**config.mk**
```make
export PLATFORM = ihp-sg13g2
export DESIGN_NAME = gyro_bias_cal
export DESIGN_NICKNAME = d
export VERILOG_FILES = /design/src/rtl/gyro_bias_cal.sv
export SDC_FILE = /design/constraint.sdc
export NUM_CORES = 1
export LEC_CHECK = 0
export BUFFER_PORTS_ARGS = -buffer_cell sg13g2_buf_2
export CORE_UTILIZATION = 45
export CTS_BUF_LIST = sg13g2_buf_4 sg13g2_buf_8 sg13g2_buf_16
export CTS_CLUSTER_SIZE = 8
export DETAILED_ROUTE_END_ITERATION = 12
export GPL_ROUTABILITY_DRIVEN = 0
export PLACE_DENSITY = 0.61
export SKIP_CTS_REPAIR_TIMING = 1
export SYNTH_ARGS = -nofsm -noshare
export SYNTH_HDL_FRONTEND = slang
export SYNTH_SLANG_ARGS = --single-unit
```
**constraint.sdc**
```tcl
create_clock -name CLK -period 2.69 [get_ports CLK]
set_clock_uncertainty 0.2 [all_clocks]
set_input_delay 0.269 -clock CLK [delete_from_list [all_inputs] [get_ports CLK]]
set_output_delay 0.269 -clock CLK [all_outputs]
set_load 0.01 [all_outputs]
```
**src/rtl/gyro_bias_cal.sv**
```systemverilog
// rtl/gyro_bias_cal.sv - zero-rate gyro bias calibrator with deadband and saturation
// Averages 2^CAL_SHIFT stationary samples per axis, then subtracts that bias from live samples.
module gyro_bias_cal #(
   parameter int CAL_SHIFT = 4,
   parameter int DEADBAND  = 3
) (
   input  logic               CLK,
   input  logic               RST,
   input  logic signed [15:0] RAW_X,
   input  logic signed [15:0] RAW_Y,
   input  logic signed [15:0] RAW_Z,
   input  logic               RAW_VALID,
   input  logic               RECAL,
   output logic signed [15:0] DX,
   output logic signed [15:0] DY,
   output logic signed [15:0] DZ,
   output logic               OUT_VALID,
   output logic               CAL_DONE
);

   localparam int ACC_W = 16 + CAL_SHIFT;
   localparam logic signed [16:0] SAT_HI = 17'sd32767;
   localparam logic signed [16:0] SAT_LO = -17'sd32768;
   localparam logic signed [16:0] DB     = 17'(DEADBAND);

   typedef enum logic {S_CAL, S_RUN} state_t;

   state_t                   state, state_nxt;
   logic [CAL_SHIFT-1:0]     count;
   logic signed [ACC_W-1:0]  acc_x, acc_y, acc_z;
   logic signed [ACC_W-1:0]  sum_x, sum_y, sum_z;
   logic signed [15:0]       bias_x, bias_y, bias_z;
   logic signed [15:0]       dx_r, dy_r, dz_r;
   logic                     out_valid_r;
   logic                     last_sample;

   function automatic logic signed [15:0] correct(input logic signed [15:0] raw,
                                                  input logic signed [15:0] bias);
      logic signed [16:0] diff;
      logic signed [15:0] res;
      diff = {raw[15], raw} - {bias[15], bias};
      if (diff > SAT_HI)
         res = 16'sh7fff;
      else if (diff < SAT_LO)
         res = 16'sh8000;
      else
         res = diff[15:0];
      if (diff >= -DB && diff <= DB)
         res = '0;
      return res;
   endfunction

   assign last_sample = (count == {CAL_SHIFT{1'b1}});

   // Sum includes the current sample so the final one lands in the bias on the same edge.
   assign sum_x = acc_x + {{CAL_SHIFT{RAW_X[15]}}, RAW_X};
   assign sum_y = acc_y + {{CAL_SHIFT{RAW_Y[15]}}, RAW_Y};
   assign sum_z = acc_z + {{CAL_SHIFT{RAW_Z[15]}}, RAW_Z};

   always_ff @(posedge CLK) begin
      if (RST)
         state <= S_CAL;
      else
         state <= state_nxt;
   end

   always_comb begin
      state_nxt = state;
      if (RECAL)
         state_nxt = S_CAL;
      else if (state == S_CAL && RAW_VALID && last_sample)
         state_nxt = S_RUN;
   end

   always_ff @(posedge CLK) begin
      if (RST) begin
         count       <= '0;
         acc_x       <= '0;
         acc_y       <= '0;
         acc_z       <= '0;
         bias_x      <= '0;
         bias_y      <= '0;
         bias_z      <= '0;
         dx_r        <= '0;
         dy_r        <= '0;
         dz_r        <= '0;
         out_valid_r <= 1'b0;
      end else begin
         out_valid_r <= 1'b0;
         // RECAL drops any coincident sample; bias and outputs hold until recalibrated.
         if (RECAL) begin
            count <= '0;
            acc_x <= '0;
            acc_y <= '0;
            acc_z <= '0;
         end else if (RAW_VALID) begin
            if (state == S_CAL) begin
               if (last_sample) begin
                  bias_x <= 16'(sum_x >>> CAL_SHIFT);
                  bias_y <= 16'(sum_y >>> CAL_SHIFT);
                  bias_z <= 16'(sum_z >>> CAL_SHIFT);
                  acc_x  <= '0;
                  acc_y  <= '0;
                  acc_z  <= '0;
                  count  <= '0;
               end else begin
                  acc_x <= sum_x;
                  acc_y <= sum_y;
                  acc_z <= sum_z;
                  count <= count + 1'b1;
               end
            end else begin
               dx_r        <= correct(RAW_X, bias_x);
               dy_r        <= correct(RAW_Y, bias_y);
               dz_r        <= correct(RAW_Z, bias_z);
               out_valid_r <= 1'b1;
            end
         end
      end
   end

   assign DX        = dx_r;
   assign DY        = dy_r;
   assign DZ        = dz_r;
   assign OUT_VALID = out_valid_r;
   assign CAL_DONE  = (state == S_RUN);

endmodule

```
==> results of run 1 <==
stage by stage:
| stage | total power [uW] | instance area [um^2] |
|---|---|---|
| 2_1_floorplan | 3870 | 27200 |
| 3_3_place_gp | 3990 | 27200 |
| 3_5_place_dp | 4000 | 27200 |
| 4_1_cts | 6650 | 28700 |
| 5_1_grt | 6860 | 29000 |
| 6_report | 6620 | 29000 |
layout by cell type (no fill, tap or decap), types with 7 or more instances in the layout:
master and count:
and4_1 15, a21oi_1 156, inv_1 56, nand2b_1 57, nand3_1 64, buf_1 175
nor2_1 210, buf_16 16, nand2_1 224, xnor2_1 93, nor2b_1 57, and2_1 29
tiehi 162, dfrbpq_1 158, and3_1 23, o21ai_1 190, mux2_1 19, a221oi_1 20
or2_1 30, nand3b_1 25, nand4_1 49, buf_2 116, nor3_2 7, or3_1 15
buf_8 36, or4_1 10, xor2_1 49, nor3_1 83, a22oi_1 38, nor4_1 25
a21o_1 65
power by group:
group | internal, uW | switching (uW) | total [uW]
sequential | 3310 | 30.0 | 3340
combinational | 256 | 400 | 656
clock | 1770 | 863 | 2630
total | 5330 | 1290 | 6620
metal layers:
layer	vias to the layer above	track usage, %
Metal5	-	0
Metal4	2	0.142
Metal3	289	14.3
Metal2	6257	22.9
Metal1	7394	-
flip-flops by register name (all words and copies together), names as in the netlist:
name       cells
acc_x         20
acc_y         20
acc_z         20
DX            16
DY            16
DZ            16
bias_x        16
bias_y        16
bias_z        16
count          4
CAL_DONE       1
OUT_VALID      1
Yosys cell counts:
cell	number
nand2_1	225
nor2_1	210
buf_1	208
o21ai_1	190
dfrbpq_1	162
a21oi_1	157
xnor2_1	93
nor3_1	85
a21o_1	65
nand3_1	64
nor2b_1	58
nand2b_1	57
inv_1	54
nand4_1	49
xor2_1	49
a22oi_1	38
buf_2	33
or2_1	30
and2_1	29
nor4_1	26
nand3b_1	25
and3_1	23
a221oi_1	20
mux2_1	19
buf_4	17
and4_1	15
or3_1	15
or4_1	10
buf_8	9
nor3_2	5
a21oi_2	4
nand2b_2	4
nor2b_2	4
nor4_2	4
nor2_2	2
buf_16	1
inv_2	1
or3_2	1
tiehi	1
how the worst min path moves through the flow:
stage | start | to | slack (ps) | cells past startpoint
finish | RAW_Z[3] | acc_z[3] | 20 | 4
global route | RAW_X[2] | acc_x[2] | 0.8 | 4
CTS | RAW_VALID | CAL_DONE | -110 | 3
detailed placement | DZ[1] | DZ[1] | 70 | 2
global placement | DZ[2] | DZ[2] | 70 | 2
floorplan | bias_z[0] | bias_z[0] | 80 | 2
critical path: cells and delay by family (launching register included):
family | cells | cell delay, ps
muxes | 1 | 140
and+or+nand+nor | 7 | 930
AOI/OAI and AO/OA | 4 | 660
buffers and inverters | 2 | 290
DFF | 1 | 210
logic make-up after synthesis:
logic type / count (synthesis)
AOI/OAI and AO/OA: 474
xor gates and xnor gates: 142
buffers and inverters: 323
DFF: 162
muxes: 19
other: 1
and+or+nand+nor: 941
layout make-up:
class                      count  area, um^2  area share, %
clock buffer                  49        1500           5.19
clock inverter                 2        10.9         0.0376
inverter                      55         301           1.04
multi-input combinational   1576       15600           53.7
sequential                   162        7940           27.4
tie                          162        1180           4.06
timing repair buffer         300        2490           8.58
==> impl_metrics.yaml, run 1 <==
status:
  outcome: "finished with violations"
  violations: "fanout limit"
layout:
  finish.cell_count_without_fillers: 2306
  antenna-diode-count: 0
  final_layout_size_suffix_gt1_share_pct: 8.93
  filler_cell_count: 3498
  area.growth.synth_to_final_pct: 11.1
  final_core_util_pct: 50.6
  num-nets-final: 2358
cts:
  htreeDepth: 5
  cts-root-to-sink-buffers: 3
  insertion_delay_ps: 380
  cts_tree: "built"
  cts_buffers: 49
  clkTransAtPathRegs_ps: 30
  ctsRootBufferMaster: "buf_8"
  tritoncts_num_sinks: 162
critical_path:
  worstPathArrival_ps: 2600
  timing.setup.critical_path_class: "reg -> reg"
  crit_path_start_kind: "register"
  reg2reg_depth: 14
  path_cells: "nand2b_2 > a221oi_1 > o21ai_1 > a21oi_2 > nor3_2 > nor3_1 > buf_2 > or2_1 > mux2_1 > nand4_1 > nor4_2 > nand3b_1 > buf_4 > o21ai_1"
  critical_path.slowest_cell: "a221oi_1"
  worstReg2RegEnd: "DZ[6]"
  cpPeakStageDelay_ps: 280
  crit_path_end_kind: "register"
  endpoint: "DZ[6]"
  worstReg2RegStart: "bias_z[1]"
  crit_fanout: 8
  worstPathRequired_ps: 2740
  reg2reg_setup_slack_ps: 150
  worst_setup_path_startpoint: "bias_z[1]"
  critPathMostFrequentCell: "o21ai_1"
synth:
  syn_inst: 2062
  synth_comb_area_leader: "simple AND/OR/NAND/NOR gates"
  synth_compound_gate_area_share_pct: 18.2
  synth.ff_latch_count: 162
  synth.top_cells.by_area: "dfrbpq_1 (30%), o21ai_1 (6.6%), nand2_1 (6.3%), nor2_1 (5.8%), buf_1 (5.8%)"
  netlist-cell-type-count: 39
  synth.mux.area_fraction_pct: 1.32
  synth_xor_area_share_pct: 7.90
  synth_warn: 1
  synth.avg_cell_area_um2: 12.6
  cell_type_contributing_the_most_total_cell_area_after_synthesis: "dfrbpq_1"
  synth_area_um2: 26100
  synth_simple_gate_area_share_pct: 32.1
  post-synth-top-area-fraction_pct: 30.4
  portion_of_the_post_synthesis_area_used_by_sequential_elements_pct: 30.4
route:
  metal4_length_um: 1440
  drt_pre_antenna_iters: 4
  dr.max_layer_used: "Metal5"
  wirelength_um: 53700
  metal3_length_um: 23200
  wire_per_inst_um: 23.3
  detail_route.wirelength.metal2_um: 29100
  route.antenna.remaining_nets: 0
  vias: 13900
  drcViolationCount: 0
  drt_iter0_drc: 718
  routed_via_density: 6.05
global_route:
  pin_count_of_the_biggest_net_entering_global_routing: 17
  gr-usage-all-layers_pct: 9.13
  grt_pass1_wl_um: 85000
  via_count_of_the_first_global_routing_pass: 13600
  grt_antenna_before_repair: 0
  globalRoute.totalOverflow: 0
floorplan:
  floorplan.die.width_um: 276
  ioPinCount: 102
  core.rowCount: 63
  dieHeight_um: 276
  start_util_pct: 45.5
  die-area_um2: 76000
  tap_cells: 0
  core_region_area_um2: 57300
sta:
  setup_slack_ps: 148
  finalSetupTns_ps: 0
  timing.final.crit_period_ps: 2540
  final.period_utilization_pct: 94.5
  fmax_ghz: 0.393
  timing.final.max_slew_violations: 0
  fanout_violations: 1
  slew_at_the_pin_with_the_worst_max_slew_slack_ps: 564
  maxSlewHeadroom_pct: 77.5
  holdWs_ps: 23.6
  report.final.hold_viol_count: 0
  setup_viol: 0
flow_run:
  cap_viol_max_count: 0
placed_design:
  placed_cells: 2231
  dpl_wire_length_um: 43000
  pre_cts_slack_ps: -92.8
  port-buffer-count: 101
power:
  vdd_drop_max_mv: 11.1
  power-per-cell-area_nw_per_um2: 229
  static_leakage_uw: 1.88
hold_path:
  worst_hold_path_type: "in -> reg"
(Power assumes the default switching activity.)
==> inputs of run 2 (changes only) <==
Settings changed: CTS_BUF_LIST sg13g2_buf_4 sg13g2_buf_8 sg13g2_buf_16 to sg13g2_buf_8, GPL_TIMING_DRIVEN set to 0.
==> run 2 against run 1 <==
Effect of this change: the flow finishes with violations (fanout limit, setup timing); core utilization up 2.3 points; design area up 4.5%; wire length up 16%; sequential share of layout area down 1.1 points; die area unchanged; setup slack worse by 250 ps; worst hold slack better by 1.3 ps; via count up 6.1%; critical endpoint is now DY[11].
==> impl_metrics.yaml, run 2 (synthesis results as in run 1) <==
cts:
  cts_buffers: 49
  htreeDepth: 5
  clkTransAtPathRegs_ps: 30
  ctsRootBufferMaster: "buf_8"
  insertion_delay_ps: 310
  tritoncts_num_sinks: 162
  cts_tree: "built"
  cts-root-to-sink-buffers: 3
layout:
  filler_cell_count: 3503
  mostFrequentLayoutCell: "buf_1"
  final_layout_size_suffix_gt1_share_pct: 9.82
  antenna-diode-count: 0
  final_core_util_pct: 52.9
  num-nets-final: 2526
  area.growth.synth_to_final_pct: 16.1
  layout_common_cells: "buf_1 (337), nand2_1 (222), nor2_1 (208), o21ai_1 (190), tiehi (162)"
  reg.largest.list: "acc_x: 20 flops, acc_y: 20 flops, acc_z: 20 flops"
  finish.cell_count_without_fillers: 2474
route:
  vias: 14800
  route.antenna.remaining_nets: 0
  drcViolationCount: 0
  drt_pre_antenna_iters: 4
  drt_iter0_drc: 866
  wire_per_inst_um: 25.3
  wirelength_um: 62500
  routed_via_density: 5.98
sta:
  slew_at_the_pin_with_the_worst_max_slew_slack_ps: 377
  finalSetupTns_ps: -2180
  fanout_violations: 1
  report.final.hold_viol_count: 0
  maxSlewHeadroom_pct: 84.9
  holdWs_ps: 24.8
  setup_repair_after_global_routing_missed_its_margin: "true"
  timing.final.crit_period_ps: 2800
  final.period_utilization_pct: 104
  setup_slack_ps: -106
  timing.final.max_slew_violations: 0
  fmax_ghz: 0.358
  setup_viol: 31
floorplan:
  core.rowCount: 63
  dieHeight_um: 276
  floorplan.die.width_um: 276
  start_util_pct: 45.5
  ioPinCount: 102
  tap_cells: 0
  die-area_um2: 76000
  core_region_area_um2: 57300
global_route:
  grt_antenna_before_repair: 0
  via_count_of_the_first_global_routing_pass: 14400
  gr-usage-all-layers_pct: 10.6
  pin_count_of_the_biggest_net_entering_global_routing: 17
  globalRoute.totalOverflow: 0
  grt_pass1_wl_um: 95300
power:
  power-per-cell-area_nw_per_um2: 204
  totalPowerFinal_uw: 6190
  vdd_drop_max_mv: 4.95
  static_leakage_uw: 1.79
critical_path:
  crit_path_end_kind: "register"
  worstReg2RegEnd: "DY[11]"
  crit_path_start_kind: "register"
  worstPathRequired_ps: 2690
  reg2reg_depth: 19
  worstReg2RegStart: "bias_y[2]"
  crit_fanout: 8
  timing.setup.critical_path_class: "reg -> reg"
  reg2reg_setup_slack_ps: -110
  worstPathArrival_ps: 2790
status:
  outcome: "finished with violations"
  violations: "fanout limit, setup timing"
placed_design:
  dpl_wire_length_um: 49900
  port-buffer-count: 61
  placed_cells: 2369
hold_path:
  min_path_cells: 4
  hold_path_end: "acc_y[0]"
  worstHoldStart: "RAW_Y[0]"
  worst_hold_path_type: "in -> reg"
flow_run:
  cap_viol_max_count: 0
-- run 2: cell count changes in the layout (fill, tap and decap cells not counted), moves of 6 or more --
cell      before  now
buf_8         36   58
dfrbpq_1     158  152
nor3_1        83   77
dfrbpq_2       4   10
nor3_2         7   13
buf_1        175  337
buf_16        16    4
buf_4          3   16
buf_2        116  101
-- run 2: worst max-delay path, stage by stage, from the launching register on --
cell and delay [ps]:
dfrbpq_1 170, buf_1 130, a221oi_1 110, buf_2 110, o21ai_1 100, buf_4 130, o21ai_1 70, buf_4 90
nor4_2 220, a21o_1 180, a221oi_1 110, xnor2_1 100, buf_2 130, nand4_1 200, or4_1 260, nand3_1 80
buf_8 100, buf_16 70, buf_16 70, o21ai_1 60
-- run 2: final cells by class --
type | instances | area (um^2) | share of cell area (%)
Timing Repair Buffer | 210 | 1750 | 5.79
Inverter | 55 | 303 | 1.00
Clock buffer | 49 | 1160 | 3.82
Sequential cell | 162 | 7950 | 26.3
Multi-Input combinational cell | 1576 | 15700 | 51.8
Buffer | 258 | 2250 | 7.43
Clock inverter | 2 | 10.9 | 0.0359
Tie cell | 162 | 1180 | 3.88
-- run 2: through the flow --
step	area (um^2)	worst slack (ps)
after floorplan	27200	205
final	30300	-106
after global placement	27800	-322
after detailed placement	28400	-615
after global routing	30300	-278
after CTS	29600	-443
-- run 2: power by group --
part | switching (uW) | internal [uW]
clock network | 799 | 1340
logic | 454 | 284
registers | 7.62 | 3310
total | 1260 | 4930
-- run 2: metal layers --
layer	global-route usage, %	vias up	wire length, um
Metal5	0.172	-	155
Metal3	17.5	336	28500
Metal2	25.2	6710	31800
Metal1	-	7740	-
Metal4	0.164	4	2010
-- run 2: worst max path at each step --
stage	slack, ps	end	start	cells past startpoint
2_1_floorplan	200	DX[10]	RAW_X[0]	16
3_3_place_gp	-320	DX[14]	RAW_X[0]	15
3_5_place_dp	-620	DX[12]	RAW_X[7]	17
4_1_cts	-440	DX[12]	bias_x[1]	16
5_1_grt	-280	DY[10]	bias_y[1]	19
6_report	-110	DY[11]	bias_y[2]	19
